[config.mk]
export PLATFORM = ihp-sg13g2
export DESIGN_NAME = led_pattern_monitor
export DESIGN_NICKNAME = d
export VERILOG_FILES = /design/src/rtl/led_pattern_monitor.sv
export SDC_FILE = /design/constraint.sdc
export NUM_CORES = 1
export LEC_CHECK = 0
export BUFFER_PORTS_ARGS = -buffer_cell sg13g2_buf_2
export CAP_MARGIN = 20
export CORE_ASPECT_RATIO = 0.5
export CORE_MARGIN = 25
export CORE_UTILIZATION = 30
export DETAILED_ROUTE_END_ITERATION = 8
export PLACE_DENSITY_LB_ADDON = 0.05
export SETUP_SLACK_MARGIN = 0.05
export SLEW_MARGIN = 30
export SYNTH_ARGS = -nofsm -noshare
export SYNTH_HDL_FRONTEND = slang
export SYNTH_SLANG_ARGS = --single-unit
export TNS_END_PERCENT = 20
[constraint.sdc]
create_clock -name clock -period 1.4 [get_ports clock]
set_input_delay 0.28 -clock clock [delete_from_list [all_inputs] [get_ports clock]]
set_output_delay 0.28 -clock clock [all_outputs]
set_load 0.005 [all_outputs]
[src/rtl/led_pattern_monitor.sv]
// led_pattern_monitor: observes the LED position/colour buses and recovers the
// shift rate, the active colour and whether the pattern is still advancing.
// It also raises sticky error flags for illegal patterns.
// Optional build macro LED_SEQ_CHECK_EN adds o_err[3]. When it is set, every
// step must be a rotate-left-by-one of the previous pattern.
module led_pattern_monitor #(
  parameter int NB_LEDS    = 4,
  parameter int NB_COUNTER = 16,
  parameter int LIM_R0     = 64,
  parameter int LIM_R1     = 128,
  parameter int LIM_R2     = 256,
  parameter int LIM_R3     = 512,
  parameter int TOL        = 2
) (
  input  logic               clock,
  input  logic               i_reset,
  input  logic [NB_LEDS-1:0] i_led,
  input  logic [NB_LEDS-1:0] i_led_b,
  input  logic [NB_LEDS-1:0] i_led_g,
  input  logic               i_clr,
  output logic [1:0]         o_speed,
  output logic               o_color,
  output logic               o_valid,
  output logic               o_running,
`ifdef LED_SEQ_CHECK_EN
  output logic [3:0]         o_err
`else
  output logic [2:0]         o_err
`endif
);

`ifdef LED_SEQ_CHECK_EN
  localparam int NB_ERR = 4;
`else
  localparam int NB_ERR = 3;
`endif

  // Interval arithmetic uses one extra bit so LIM-TOL and counter+1 never wrap.
  localparam int W = NB_COUNTER + 1;
  localparam logic [NB_COUNTER:0] LO_R0     = W'(LIM_R0 - TOL);
  localparam logic [NB_COUNTER:0] HI_R0     = W'(LIM_R0 + TOL);
  localparam logic [NB_COUNTER:0] LO_R1     = W'(LIM_R1 - TOL);
  localparam logic [NB_COUNTER:0] HI_R1     = W'(LIM_R1 + TOL);
  localparam logic [NB_COUNTER:0] LO_R2     = W'(LIM_R2 - TOL);
  localparam logic [NB_COUNTER:0] HI_R2     = W'(LIM_R2 + TOL);
  localparam logic [NB_COUNTER:0] LO_R3     = W'(LIM_R3 - TOL);
  localparam logic [NB_COUNTER:0] HI_R3     = W'(LIM_R3 + TOL);
  localparam logic [NB_COUNTER:0] STALL_LIM = W'(LIM_R3 + TOL);
  localparam logic [NB_COUNTER-1:0] CNT_MAX = {NB_COUNTER{1'b1}};
  localparam logic [NB_LEDS-1:0]    LEDS_ZERO = {NB_LEDS{1'b0}};

  typedef enum logic [1:0] {
    ST_IDLE   = 2'd0,
    ST_SYNC   = 2'd1,
    ST_LOCKED = 2'd2,
    ST_STALL  = 2'd3
  } state_t;

  // True when v has exactly one bit set.
  function automatic logic is_onehot(input logic [NB_LEDS-1:0] v);
    return (v != LEDS_ZERO) && ((v & (v - NB_LEDS'(1))) == LEDS_ZERO);
  endfunction

  // True when iv lies inside the inclusive window [lo, hi].
  function automatic logic in_window(input logic [NB_COUNTER:0] iv,
                                     input logic [NB_COUNTER:0] lo,
                                     input logic [NB_COUNTER:0] hi);
    return (iv >= lo) && (iv <= hi);
  endfunction

`ifdef LED_SEQ_CHECK_EN
  // Rotate left by one position, MSB wraps into bit 0.
  function automatic logic [NB_LEDS-1:0] rotl1(input logic [NB_LEDS-1:0] v);
    return {v[NB_LEDS-2:0], v[NB_LEDS-1]};
  endfunction
`endif

  logic [NB_LEDS-1:0]    led_q, led_dly_q, led_b_q, led_g_q;
  logic [NB_COUNTER-1:0] cnt_q, cnt_d;
  state_t                state_q, state_d;
  logic [1:0]            speed_q, speed_d;
  logic                  color_q, color_d;
  logic                  valid_q, valid_d;
  logic                  running_q, running_d;
  logic [NB_ERR-1:0]     err_q, err_d, err_new_s;
  logic                  change_s;
  logic [NB_COUNTER:0]   interval_s;
  logic                  match_s;
  logic [1:0]            rate_s;

  assign change_s   = (led_q != led_dly_q);
  // The counter is cleared on the event edge, so it reads one less than the interval.
  assign interval_s = {1'b0, cnt_q} + W'(1);

  // Input sampling stage and the one-cycle delayed position pattern.
  always_ff @(posedge clock or negedge i_reset) begin
    if (!i_reset) begin
      led_q     <= LEDS_ZERO;
      led_dly_q <= LEDS_ZERO;
      led_b_q   <= LEDS_ZERO;
      led_g_q   <= LEDS_ZERO;
    end else begin
      led_q     <= i_led;
      led_dly_q <= led_q;
      led_b_q   <= i_led_b;
      led_g_q   <= i_led_g;
    end
  end

  // Interval classification: the lowest matching rate index wins.
  always_comb begin
    match_s = 1'b0;
    rate_s  = 2'd0;
    if (in_window(interval_s, LO_R0, HI_R0)) begin
      match_s = 1'b1;
      rate_s  = 2'd0;
    end else if (in_window(interval_s, LO_R1, HI_R1)) begin
      match_s = 1'b1;
      rate_s  = 2'd1;
    end else if (in_window(interval_s, LO_R2, HI_R2)) begin
      match_s = 1'b1;
      rate_s  = 2'd2;
    end else if (in_window(interval_s, LO_R3, HI_R3)) begin
      match_s = 1'b1;
      rate_s  = 2'd3;
    end else begin
      match_s = 1'b0;
      rate_s  = 2'd0;
    end
  end

  // Next-state logic for the FSM, the counter, the recovered settings and the errors.
  always_comb begin
    state_d   = state_q;
    speed_d   = speed_q;
    color_d   = color_q;
    valid_d   = valid_q;
    err_new_s = {NB_ERR{1'b0}};

    if (change_s) begin
      cnt_d = {NB_COUNTER{1'b0}};
    end else if (cnt_q != CNT_MAX) begin
      cnt_d = cnt_q + NB_COUNTER'(1);
    end else begin
      cnt_d = cnt_q;
    end

    case (state_q)
      ST_IDLE: begin
        if (change_s) begin
          state_d = ST_SYNC;
        end else begin
          state_d = ST_IDLE;
        end
      end
      ST_SYNC, ST_LOCKED: begin
        if (change_s) begin
          if (match_s) begin
            speed_d = rate_s;
            valid_d = 1'b1;
            state_d = ST_LOCKED;
          end else begin
            err_new_s[2] = 1'b1;
            valid_d      = 1'b0;
            state_d      = ST_SYNC;
          end
        end else if ({1'b0, cnt_q} > STALL_LIM) begin
          state_d = ST_STALL;
        end else begin
          state_d = state_q;
        end
      end
      ST_STALL: begin
        if (change_s) begin
          state_d = ST_SYNC;
        end else begin
          state_d = ST_STALL;
        end
      end
      default: begin
        state_d = ST_IDLE;
      end
    endcase

    // Colour is tracked every cycle. An ambiguous colour holds the last value.
    if ((led_b_q != LEDS_ZERO) && (led_g_q == LEDS_ZERO)) begin
      color_d = 1'b0;
    end else if ((led_g_q != LEDS_ZERO) && (led_b_q == LEDS_ZERO)) begin
      color_d = 1'b1;
    end else if ((led_b_q != LEDS_ZERO) || (led_q != LEDS_ZERO)) begin
      err_new_s[1] = 1'b1;
    end else begin
      color_d = color_q;
    end

    if ((state_q != ST_IDLE) && !is_onehot(led_q)) begin
      err_new_s[0] = 1'b1;
    end else begin
      err_new_s[0] = err_new_s[0];
    end

`ifdef LED_SEQ_CHECK_EN
    if (change_s && ((state_q == ST_SYNC) || (state_q == ST_LOCKED)) &&
        (led_q != rotl1(led_dly_q))) begin
      err_new_s[3] = 1'b1;
    end else begin
      err_new_s[3] = err_new_s[3];
    end
`endif

    // A clear and a fresh error in the same cycle leave the fresh error set.
    if (i_clr) begin
      err_d = err_new_s;
    end else begin
      err_d = err_q | err_new_s;
    end

    running_d = (state_d == ST_LOCKED);
  end

  // State, counter and output registers.
  always_ff @(posedge clock or negedge i_reset) begin
    if (!i_reset) begin
      state_q   <= ST_IDLE;
      cnt_q     <= {NB_COUNTER{1'b0}};
      speed_q   <= 2'd0;
      color_q   <= 1'b0;
      valid_q   <= 1'b0;
      running_q <= 1'b0;
      err_q     <= {NB_ERR{1'b0}};
    end else begin
      state_q   <= state_d;
      cnt_q     <= cnt_d;
      speed_q   <= speed_d;
      color_q   <= color_d;
      valid_q   <= valid_d;
      running_q <= running_d;
      err_q     <= err_d;
    end
  end

  assign o_speed   = speed_q;
  assign o_color   = color_q;
  assign o_valid   = valid_q;
  assign o_running = running_q;
  assign o_err     = err_q;

endmodule
== After elaboration in Yosys (flattened, before gate mapping) ==
Index checks and enable logic that the tools add are counted.
Word-level totals
  bits in registers: 42
  bits of input ports: 15
  output and inout port bits: 8
  logic and storage cells: 81
Operators by class
  add/subtract/negate cells: 3
  $lt $le $gt $ge: 9
  eq/ne operators: 6
  mux-type cells: 27
  bitwise operators: 2
  reductions and logical operators: 23
Operator list (number)
  $mux 16: 2
  $add 16x1->17 const B: 1
  $ge 17x6->1 const B: 1
  $ge 17x7->1 const B: 1
  $ge 17x8->1 const B: 1
  $ge 17x9->1 const B: 1
  $le 17x10->1 const B: 1
  $le 17x7->1 const B: 1
  $le 17x8->1 const B: 1
  $le 17x9->1 const B: 1
  $add 16x1->16 const B: 1
  $gt 16x10->1 const B: 1
  $mux 2: 8
  $ne 16x16->1 const B: 1
  $mux 1: 15
  $logic_not 4->1: 3
  $reduce_bool 4->1: 3
  $logic_and 1x1->1: 8
  $eq 2x2->1 const B: 3
  $pmux 2 s3: 1
  $reduce_bool 2->1: 3
  $and 4x4->4: 1
  $ne 4x4->1: 1
  $sub 4x1->4 const B: 1
  9 further kinds: 9

== Logic depth before layout (Yosys ltp) ==
Gate-level depths: netlist of the first run.
  word-level depth: 12
  mapped depth: 7
  gate-level depth less buffers: 6

== Worst setup path before layout of the first run ==
OpenSTA, ideal clock, no wires.
  path kind: reg-to-reg
  start: register cnt_q[2]
  end: register speed_q[0], in the netlist o_speed[0]
  setup time: 0.122 ns
  arrival time: 1.076 ns
  required time: 1.278 ns
  setup slack: 0.202 ns
  cell stages (with the launch flop): 7
  cells stage by stage: dfrbpq_1 nor4_1 and2_1 a21o_1 a221oi_1 nor2_2 mux2_1
Between the ends
  word-level cells in the longest chain between the ends: 8
RTL lines
  start: declaration: RTL line 79  | logic [NB_COUNTER-1:0] cnt_q, cnt_d;
  start signal: assignment: RTL line 225  | cnt_q <= {NB_COUNTER{1'b0}};
  start signal: assignment: RTL line 233  | cnt_q <= cnt_d;
  $add 16x1->17 *: RTL line 93  | assign interval_s = {1'b0, cnt_q} + W'(1);
  $ge 17x9->1 / $le 17x10->1 (equally long branches): RTL line 68  | return (iv >= lo) && (iv <= hi);
  $logic_and 1x1->1: RTL line 68
  $mux 1: RTL line 123  | end else if (in_window(interval_s, LO_R3, HI_R3)) begin
  $mux 1: RTL line 120  | end else if (in_window(interval_s, LO_R2, HI_R2)) begin
  $mux 1: RTL line 117  | end else if (in_window(interval_s, LO_R1, HI_R1)) begin
  $mux 1: RTL line 114  | if (in_window(interval_s, LO_R0, HI_R0)) begin
  $reduce_and 3->1 (no source line)
  end signal: assignment: RTL line 234  | speed_q <= speed_d;
  end: declaration: RTL line 81  | logic [1:0] speed_q, speed_d;
Mark *: on every way between the ends. The rest lies on a longest branch, timed or not.
A chain may end at the register's enable or synchronous reset.

== Final worst setup path of the first run ==
  start: register cnt_q[3]
  end: register running_q, in the netlist o_running
Between the ends
  word-level cells in the longest chain between the ends: 11
RTL lines
  $add 16x1->17: RTL line 93
  $ge 17x9->1 / $le 17x10->1 (equally long branches): RTL line 68
  $logic_and 1x1->1: RTL line 68
  $mux 1: RTL line 123
  $mux 1: RTL line 120
  $mux 1: RTL line 117
  $mux 1: RTL line 114
  $mux 2: RTL line 158  | if (match_s) begin
  $mux 2 *: RTL line 157  | if (change_s) begin
  $pmux 2 s3 *: RTL line 148  | case (state_q)
  $eq 2x2->1 *: RTL line 218  | running_d = (state_d == ST_LOCKED);
  named net running_d: RTL line 84  | logic running_q, running_d;
  end signal: assignment: RTL line 237  | running_q <= running_d;
  end: declaration: RTL line 84
Mark *: on every way through the listed nets, which the timed path passes. The rest lies on a longest branch.

==> run_results.csv, run 1 <==
group,metric,value,unit
run_status,outcome,"finished, final reports clean",
routing,vias,1540,
routing,dr.first_iter.drc_count,34,
power,swShare,0.152,
placement,post-dp-hpwl,4810,um
timing,holdWs,0.193,ns
timing,setup_viol,0,
routing,via_per_inst,6.04,
power,p_total,2.54,mW
grt,grt.overflow.total,0,
placement,port_buffers,22,
power,comb_power_share,0.034,
yosys,synthTopCellsByArea,"dfrbpq_1 58%, a21oi_1 5.6%, nor2_1 3.3%, xnor2_1 3.3%, xor2_1 3.3%",
timing,period_share,0.904,
grt,track_usage,0.0349,
critical_path,cpPeakStageDelay,0.23,ns
clock_network,htreeDepth,3,
critical_path,critPathArrivalTime,1.32,ns
routing,wl_metal2,3150,um
timing,slew_headroom,0.858,
critical_path,regToRegSetupSlack,0.13,ns
timing,setup_tns,0,ns
grt,grt_pass1_wl,9960,um
timing,fmax,790,MHz
yosys,post_synth_num_cell_types,29,
critical_path,path_max_fanout,6,
routing,wl_metal3,3240,um
timing,drv_fanout,0,
power,pwr-share-clk,0.319,
yosys,yosys_warnings,1,
timing,min_period,1.27,ns
yosys,yosysTopAreaCellShare,0.578,
floorplanning,dieWidth,204,um
clock_network,clock_sinks,42,
timing,skew,0.00311,ns
critical_path,worstSetupPathType,"flip-flop to flip-flop",
routing,metal4WireLength,41,um
power,intPower,2.16,mW
routing,drc,0,
yosys,synth_cells,193,
floorplanning,io_pins,23,
yosys,synth_fp_nets,208,
floorplanning,dieArea,0.0259,mm^2
power,sequentialPowerShare,0.647,
timing,finalHoldViolCount,0,
grt,grt_start_max_net_pins,9,
routing,dr.pass1.iters,4,
timing,worst-slew-pin-transition,0.355,ns
timing,slew_viol_final,0,
critical_path,cp_slowest_cell,"dfrbpq_1",
clock_network,cts_buffers,9,
routing,ant_nets,0,
grt,grt_antenna_before_repair,0,
grt,grt_pass1_vias,1609,
final_layout,antenna_cells,0,
clock_network,clk_latency,0.17,ns
critical_path,endpoint_kind,"flip-flop",
timing,rsz0062_at_grt,"true",
final_layout,drive_gt1_frac,0.173,
yosys,ys_seq_area_frac,0.578,
final_layout,nNetsFinal,266,
clock_network,cts_root_buf,"buf_8",
power,p_switching,0.386,mW
floorplanning,coreArea,0.0110,mm^2
clock_network,cts_tree,"done",
routing,routedWlPerCell,25.2,um
power,ir_drop,5.35,mV
routing,routed_wl,6430,um
yosys,yosysTopAreaCell,"dfrbpq_1",
critical_path,critPathLaunchType,"flip-flop",
critical_path,cp.required,1.46,ns
critical_path,r2r_cells,7,
yosys,synth_area,0.00356,mm^2
floorplanning,n_tap_cell,0,
worst_hold_path,holdPathStages,1,
final_layout,syn_to_final_growth,19.0,%
run,max-cap-violations,0,
floorplanning,initial_core_util,0.324,
floorplanning,row_count,19,
placement,gp_congestion,0.511,
power,pwr_density_cell,601,mW/mm^2
critical_path,crit_chain,"nand3_1 -> buf_2 -> or4_1 -> a21oi_2 -> o21ai_1 -> a221oi_1 -> a21o_1",
power,p_leak,441,nW
worst_hold_path,hold_class,"input port to flip-flop",
clock_network,clk_pin_slew_worst_paths,0.03,ns
yosys,avgSynthCellArea,18.4,um^2
floorplanning,die_h,127,um
clock_network,cts_max_path_buffers,2,
yosys,ys_ff_latch,42,
-- critical path, delay by kind of cell (launching register included) --
family	cells	cell delay [ns]
AO/OA/AOI/OAI	4	0.47
buffers and inverters	1	0.13
flip-flops	1	0.23
AND/OR/NAND/NOR	2	0.32
-- cell families after synthesis --
logic type | after synthesis | share of synthesized area
buffers and inverters | 11 | 0.0240
AOI/OAI and AO/OA | 42 | 0.116
and+or+nand+nor | 80 | 0.207
xor gates and xnor gates | 16 | 0.0653
muxes | 2 | 0.0102
DFF | 42 | 0.578
-- final timing paths --
check / start / to
setup / recovery: cnt_q[3]$_DFFE_PN0P_ / o_running$_DFF_PN0_
hold / removal: i_led_b[1] / led_b_q[1]$_DFF_PN0_
setup reg to reg: cnt_q[3]$_DFFE_PN0P_ / o_running$_DFF_PN0_
hold reg to reg: led_q[1]$_DFF_PN0_ / led_dly_q[1]$_DFF_PN0_
max in group asynchronous: i_reset / cnt_q[15]$_DFFE_PN0P_
min in group asynchronous: i_reset / led_q[3]$_DFF_PN0_
-- synthesized netlist by cell type, drive strengths merged --
cell type,instances
inv,7
o21ai,12
xnor2,8
nand3,10
nor2,17
nand2,14
and2,7
nor4,6
a21oi,22
a221oi,2
nand3b,3
nand4,5
a22oi,1
xor2,8
nand2b,2
dfrbpq,42
and4,1
nor3,6
or2,2
nor2b,4
and3,1
buf,4
a21o,5
or4,2
mux2,2
-- repair_timing --
item                       in CTS  in global routing
resized for setup               0                  5
hold buffers                    0                  0
setup endpoints to repair       0                 11
setup buffers                   0                  3
-- placed cells by master (no fill, tap or decap), types with 3 or more instances in the layout --
cell type and count:
nor3_1 5, inv_1 13, nand3_1 10, dfrbpq_1 42
a21oi_1 20, xnor2_1 8, and2_1 7, nand2_1 14
xor2_1 8, nor2b_1 4, nor2_1 16, a21o_1 5
nor4_1 4, nand4_1 5, nand3b_1 3, buf_1 22
buf_8 10, o21ai_1 12, buf_2 26
-- state kept, by name, indices dropped and copies added (netlist names) --
signal     flops
cnt_q         16
led_b_q        4
led_dly_q      4
led_g_q        4
led_q          4
o_color        1
o_err          3
o_running      1
o_speed        2
o_valid        1
state_q        2
-- metrics by stage --
step,setup WS [ns],instances,cell area (um^2),utilization
2_1_floorplan,0.202,193,3560,-
5_1_grt,0.0337,255,4230,0.385
3_3_place_gp,0.129,237,3940,0.358
4_1_cts,0.0936,252,4180,0.380
3_5_place_dp,0.0901,237,3940,0.358
6_report,0.134,255,4230,0.385
-- power by group through the flow --
stage          sequential, mW  combinational [mW]  clock (mW)
2_1_floorplan            1.66              0.0331           0
3_3_place_gp             1.66              0.0892           0
3_5_place_dp             1.66              0.0888           0
4_1_cts                  1.65              0.0890       0.839
5_1_grt                  1.65              0.0964       0.887
6_report                 1.65              0.0861       0.811
-- area by class of cell --
class                   count  area (um^2)
flip-flops and latches     42         2060
fillers                   704         6760
multi-input cells         140         1440
clock buffers               9          212
inverters                   7         38.1
clock inverters             6         32.7
repair buffers             51          448
-- layer usage --
metal,share of wire,GRT usage,vias to the layer above
Metal5,0,0,-
Metal4,0.0064,0,0
Metal3,0.50,0.0659,10
Metal2,0.49,0.0747,694
Metal1,-,-,836
Power figures use the tool's default switching activity.
==> run 2: changes to the inputs <==
--- a/config.mk
+++ b/config.mk
@@ -12,6 +12,7 @@
 export CORE_UTILIZATION = 30
 export DETAILED_ROUTE_END_ITERATION = 8
 export PLACE_DENSITY_LB_ADDON = 0.05
+export REMOVE_ABC_BUFFERS = 1
 export SETUP_SLACK_MARGIN = 0.05
 export SLEW_MARGIN = 30
 export SYNTH_ARGS = -nofsm -noshare
==> run 2 against run 1 <==
  * Clock power is essentially flat
  * Clock-buffer cell count unchanged
  * Cell count grew 1.2%
  * Global-route usage about the same
  * Largest cell class unchanged
  * Largest power group unchanged
==> run_results.csv, run 2 (synthesis gave the netlist of run 1 again) <==
group,metric,value,unit
critical_path,r2r_start,"cnt_q[2]$_DFFE_PN0P_",
final_layout,drive_gt1_frac,0.186,
timing,slew_headroom,0.900,
grt,track_usage,0.0348,
placement,post-dp-hpwl,4900,um
clock_network,clk_pin_slew_worst_paths,0.03,ns
floorplanning,io_pins,23,
clock_network,htreeDepth,3,
routing,drc,0,
clock_network,cts_max_path_buffers,2,
power,ir_drop,6.56,mV
timing,skew,0.00296,ns
timing,period_share,0.888,
power,pwr-share-clk,0.318,
placement,port_buffers,22,
timing,drv_fanout,0,
routing,via_per_inst,5.95,
power,intPower,2.16,mW
critical_path,worstSetupPathType,"flip-flop to flip-flop",
critical_path,r2r_cells,7,
clock_network,clk_latency,0.17,ns
final_layout,largest_reg_flops,16,
timing,worst-slew-pin-transition,0.250,ns
critical_path,r2r-end,"o_speed[0]$_DFFE_PN0P_",
floorplanning,row_count,19,
power,sequentialPowerShare,0.649,
floorplanning,dieWidth,204,um
worst_hold_path,hold_start,"i_led_g[2]",
grt,grt.overflow.total,0,
routing,routed_wl,6380,um
grt,grt_antenna_before_repair,0,
timing,fmax,804,MHz
final_layout,final_common_cell,"dfrbpq_1",
final_layout,finish.utilization,0.387,
routing,routedWlPerCell,24.7,um
critical_path,critPathArrivalTime,1.30,ns
grt,grt_pass1_vias,1710,
power,pwr_density_cell,597,mW/mm^2
power,p_leak,440,nW
timing,min_period,1.24,ns
clock_network,cts_buffers,9,
clock_network,cts_tree,"done",
clock_network,cts_root_buf,"buf_8",
timing,slew_viol_final,0,
floorplanning,dieArea,0.0259,mm^2
worst_hold_path,hold_class,"input port to flip-flop",
run,max-cap-violations,0,
power,p_switching,0.383,mW
worst_hold_path,min_to,"led_g_q[2]$_DFF_PN0_",
floorplanning,initial_core_util,0.324,
routing,vias,1536,
critical_path,critPathLaunchType,"flip-flop",
grt,grt_start_max_net_pins,9,
final_layout,syn_to_final_growth,19.6,%
power,p_total,2.54,mW
routing,wl_metal2,3040,um
clock_network,ctsHoldBuffers,0,
routing,dr.pass1.iters,4,
critical_path,critPathLaunch,"cnt_q[2]$_DFFE_PN0P_",
critical_path,path_max_fanout,6,
clock_network,clock_sinks,42,
critical_path,cp.required,1.45,ns
routing,metal4WireLength,61,um
critical_path,endpoint_kind,"flip-flop",
final_layout,layout_common_cells,"36 x dfrbpq_1, 26 x buf_1, 25 x buf_2",
power,swShare,0.151,
final_layout,antenna_cells,0,
placement,gp_congestion,0.498,
routing,ant_nets,0,
grt,grt_pass1_wl,10200,um
critical_path,regToRegSetupSlack,0.16,ns
final_layout,nNetsFinal,269,
run_status,outcome,"finished, final reports clean",
timing,setup_viol,0,
routing,wl_metal3,3270,um
final_layout,regMostFlops,"cnt_q",
floorplanning,coreArea,0.0110,mm^2
routing,dr.first_iter.drc_count,38,
power,comb_power_share,0.033,
worst_hold_path,holdPathStages,1,
timing,rsz0062_at_grt,"true",
floorplanning,die_h,127,um
timing,finalHoldViolCount,0,
floorplanning,n_tap_cell,0,
[run 2: changes by cell type in the layout (fill, tap and decap cells not counted)]
cell	change
buf_1	+4
dfrbpq_1	-6
buf_2	-1
dfrbpq_2	+6
nor3_2	-1
nor3_1	+1
[run 2: how the worst max path moves through the flow]
stage / end / slack [ns] / depth (start not counted)
5_1_grt: cnt_q[0]$_DFFE_PN0P_ / 0.03 / 6
6_report: o_speed[0]$_DFFE_PN0P_ / 0.16 / 7
2_1_floorplan: cnt_q[3]$_DFFE_PN0P_ / -0.04 / 6
3_5_place_dp: cnt_q[8]$_DFFE_PN0P_ / 0.11 / 6
3_3_place_gp: cnt_q[10]$_DFFE_PN0P_ / 0.03 / 6
4_1_cts: cnt_q[0]$_DFFE_PN0P_ / 0.07 / 6
[run 2: power groups by stage]
stage	logic (mW)	registers [mW]	clock network, mW
after global placement	0.0856	1.66	0
after floorplan	0.0320	1.66	0
after CTS	0.0859	1.65	0.830
after global routing	0.0944	1.65	0.872
after detailed placement	0.0857	1.66	0
final	0.0833	1.65	0.809
[run 2: area by class of cell]
class | count | area, um^2
Fill cell | 703 | 6740
Multi-Input combinational cell | 140 | 1440
Inverter | 7 | 38.1
Timing Repair Buffer | 54 | 468
Sequential cell | 42 | 2070
Clock inverter | 6 | 32.7
Clock buffer | 9 | 212
[run 2: critical path: stages (launching register included)]
cell,delay [ns]
dfrbpq_2,0.20
nor4_1,0.15
buf_1,0.13
and2_1,0.11
a21o_1,0.13
a221oi_1,0.12
nor2_2,0.11
mux2_1,0.17
[run 2: per-stage QoR]
stage | setup slack, ns | setup TNS, ns | instance area, um^2 | cells | hold slack [ns]
2_1_floorplan | -0.0362 | -0.0362 | 3510 | 189 | 0.233
3_3_place_gp | 0.0338 | 0 | 3940 | 237 | 0.247
3_5_place_dp | 0.107 | 0 | 3940 | 237 | 0.246
4_1_cts | 0.0746 | 0 | 4180 | 252 | 0.183
5_1_grt | 0.0293 | 0 | 4260 | 258 | 0.181
6_report | 0.156 | 0 | 4260 | 258 | 0.198
[run 2: timing repair]
action / 4_1_cts / 5_1_grt
setup buffers: 0 / 6
setup endpoints to repair: 0 / 12
resized for setup: 0 / 9
[run 2: layer usage]
metal,GRT usage,vias to the layer above,part of all wire
Metal1,-,840,-
Metal2,0.0731,682,0.48
Metal3,0.0660,14,0.51
Metal4,0.000522,0,0.0096
Metal5,0,-,0
==> run 3: changes to the inputs <==
--- a/config.mk
+++ b/config.mk
@@ -5,13 +5,14 @@
 export SDC_FILE = /design/constraint.sdc
 export NUM_CORES = 1
 export LEC_CHECK = 0
+export ABC_AREA = 1
 export BUFFER_PORTS_ARGS = -buffer_cell sg13g2_buf_2
 export CAP_MARGIN = 20
 export CORE_ASPECT_RATIO = 0.5
 export CORE_MARGIN = 25
 export CORE_UTILIZATION = 30
 export DETAILED_ROUTE_END_ITERATION = 8
-export PLACE_DENSITY_LB_ADDON = 0.05
+export PLACE_DENSITY = 0.44
 export REMOVE_ABC_BUFFERS = 1
 export SETUP_SLACK_MARGIN = 0.05
 export SLEW_MARGIN = 30
==> run 3 against run 2 <==
  * The flow now finishes with violations (negative setup slack)
  * Clock power about the same
  * Synthesized area is 0.41% higher
  * First-iteration DRC count grew 61%
  * Clock skew rose by 0.0012 ns
  * Clock-buffer cell count stayed put
  * Worst setup slack worse by 0.38 ns
  * Flip-flop and latch count did not move
  * Power up 0.49%
  * Critical endpoint is now state_q[0]$_DFF_PN0_
  * Largest cell class unchanged
==> run_results.csv, run 3 <==
group,metric,value,unit
floorplanning,n_tap_cell,0,
timing,period_share,1.16,
floorplanning,dieArea,0.0260,mm^2
clock_network,ctsHoldBuffers,0,
timing,holdWs,0.195,ns
clock_network,cts_buffers,9,
yosys,post_synth_num_cell_types,23,
routing,drc,0,
critical_path,path_max_fanout,4,
clock_network,clock_sinks,42,
yosys,synth_cells,214,
yosys,ys_ff_latch,42,
yosys,synthTopCellsByArea,"dfrbpq_1 58%, nand2_1 7.3%, a21oi_1 4.6%, xnor2_1 4.5%, inv_1 3.5%",
power,ir_drop,8.52,mV
yosys,ys.flop_type,"dfrbpq_1",
timing,finalHoldViolCount,0,
timing,worst-slew-pin-transition,0.307,ns
floorplanning,io_pins,23,
yosys,ys_seq_area_frac,0.576,
clock_network,cts_tree,"done",
clock_network,cts_max_path_buffers,2,
yosys,yosysTopAreaCellShare,0.576,
yosys,synth_most_common_cell,"dfrbpq_1",
grt,grt_start_max_net_pins,9,
routing,vias,1727,
clock_network,clk_latency,0.17,ns
run,max-cap-violations,0,
final_layout,antenna_cells,0,
worst_hold_path,holdPathStages,1,
floorplanning,die_h,127,um
grt,track_usage,0.0376,
final_layout,regMostFlops,"cnt_q",
critical_path,critPathLaunchType,"flip-flop",
grt,grt_antenna_before_repair,0,
critical_path,cp.required,1.46,ns
timing,drv_fanout,0,
yosys,synth_area,0.00357,mm^2
placement,post-dp-hpwl,5110,um
power,pwr_density_cell,553,mW/mm^2
placement,gp_congestion,0.465,
routing,via_per_inst,5.35,
clock_network,clk_pin_slew_worst_paths,0.03,ns
timing,setup_ws,-0.221,ns
final_layout,final_common_cell,"buf_1",
worst_hold_path,hold_class,"input port to flip-flop",
placement,dp_cells,296,
floorplanning,coreArea,0.0116,mm^2
critical_path,endpoint_kind,"flip-flop",
timing,slew_viol_final,0,
floorplanning,dieWidth,204,um
yosys,yosysTopAreaCell,"dfrbpq_1",
grt,grt_pass1_vias,1821,
routing,dr.first_iter.drc_count,61,
critical_path,critPathArrivalTime,1.68,ns
floorplanning,row_count,20,
yosys,yosys_warnings,1,
clock_network,htreeDepth,3,
final_layout,fin_cells,323,
timing,fmax,617,MHz
final_layout,drive_gt1_frac,0.214,
timing,min_period,1.62,ns
grt,grt.overflow.total,0,
placement,port_buffers,22,
final_layout,finish.utilization,0.398,
timing,rsz0062_at_grt,"true",
timing,skew,0.00413,ns
power,p_total,2.55,mW
power,p_leak,454,nW
grt,grt_pass1_wl,10900,um
yosys,synth_common_cells,"42 x dfrbpq_1, 36 x nand2_1, 23 x inv_1",
final_layout,nNetsFinal,334,
routing,routedWlPerCell,21.1,um
routing,ant_nets,0,
timing,setup_viol,22,
run_status,outcome,"finished with violations",
clock_network,cts_root_buf,"buf_8",
floorplanning,initial_core_util,0.308,
critical_path,r2r_cells,13,
yosys,avgSynthCellArea,16.7,um^2
final_layout,largest_reg_flops,16,
timing,slew_headroom,0.878,
final_layout,layout_common_cells,"68 x buf_1, 41 x dfrbpq_1, 29 x nand2_1",
routing,routed_wl,6830,um
final_layout,syn_to_final_growth,29.3,%
routing,dr.pass1.iters,5,
critical_path,worstSetupPathType,"flip-flop to flip-flop",
run_status,violations,"negative setup slack",
run 3: changes by cell type after synthesis, sizes merged, moves of 5 or more:
cell / before / now
nor2: 17 / 22
a21o: 5 / 0
and2: 7 / 0
xor2: 8 / 1
inv: 7 / 25
nand2b: 2 / 7
nand2: 14 / 41
run 3: kinds of logic (layout without fill, tap and decap cells):
logic type                Yosys count  count (layout)  synth area share
xor gates and xnor gates           12              12            0.0488
DFF                                42              42             0.576
AOI/OAI and AO/OA                  32              32            0.0848
buffers and inverters              27             136            0.0477
and+or+nand+nor                   101             101             0.243
run 3: final cells by class:
class | instances | area, um^2
clock inverter | 6 | 32.7
sequential | 42 | 2060
inverter | 25 | 143
timing repair buffer | 96 | 767
fill | 760 | 6990
multi-input combinational | 145 | 1400
clock buffer | 9 | 212
run 3: routing by layer:
| layer | vias up | GRT usage | wire [um] |
|---|---|---|---|
| Metal5 | - | 0 | 0 |
| Metal4 | 0 | 0 | 194 |
| Metal3 | 24 | 0.0605 | 2880 |
| Metal2 | 750 | 0.0941 | 3750 |
| Metal1 | 953 | - | - |
run 3: worst max-delay path: stages (launching register included):
cell	delay, ns
dfrbpq_2	0.19
nand2_2	0.06
nor2_2	0.08
nand3_1	0.11
nor3_2	0.14
buf_1	0.10
nand3_1	0.12
xnor2_1	0.15
nor2_1	0.07
nand4_1	0.16
nand2_2	0.07
nand2_2	0.08
nor2_2	0.09
nand2b_1	0.08
run 3: repair_timing:
item,CTS,global route
pin swaps,8,4
gates resized for setup,9,9
endpoints found under the setup margin,23,23
setup buffers,8,4
endpoints found under the hold margin,0,0
run 3: power breakdown:
part | internal, mW | total (mW) | switching [mW]
combinational | 0.0400 | 0.0932 | 0.0532
sequential | 1.64 | 1.65 | 0.0134
clock | 0.485 | 0.806 | 0.321
run 3: metrics by stage:
| stage | area (um^2) | worst slack (ns) | setup TNS [ns] |
|---|---|---|---|
| 2_1_floorplan | 3540 | -0.152 | -2.80 |
| 3_3_place_gp | 4220 | -0.178 | -2.23 |
| 3_5_place_dp | 4220 | -0.204 | -3.07 |
| 4_1_cts | 4560 | -0.190 | -2.70 |
| 5_1_grt | 4620 | -0.379 | -6.52 |
| 6_report | 4620 | -0.221 | -2.62 |
run 3: worst paths after layout:
kind | startpoint | to | slack, ns
max in group asynchronous | i_reset | led_g_q[1]$_DFF_PN0_ | 0.64
max reg2reg | cnt_q[0]$_DFFE_PN0P_ | state_q[0]$_DFF_PN0_ | -0.22
min in group asynchronous | i_reset | o_speed[0]$_DFFE_PN0P_ | 0.48
max | cnt_q[0]$_DFFE_PN0P_ | state_q[0]$_DFF_PN0_ | -0.22
min reg2reg | led_q[3]$_DFF_PN0_ | led_dly_q[3]$_DFF_PN0_ | 0.24
min | i_led_g[2] | led_g_q[2]$_DFF_PN0_ | 0.20
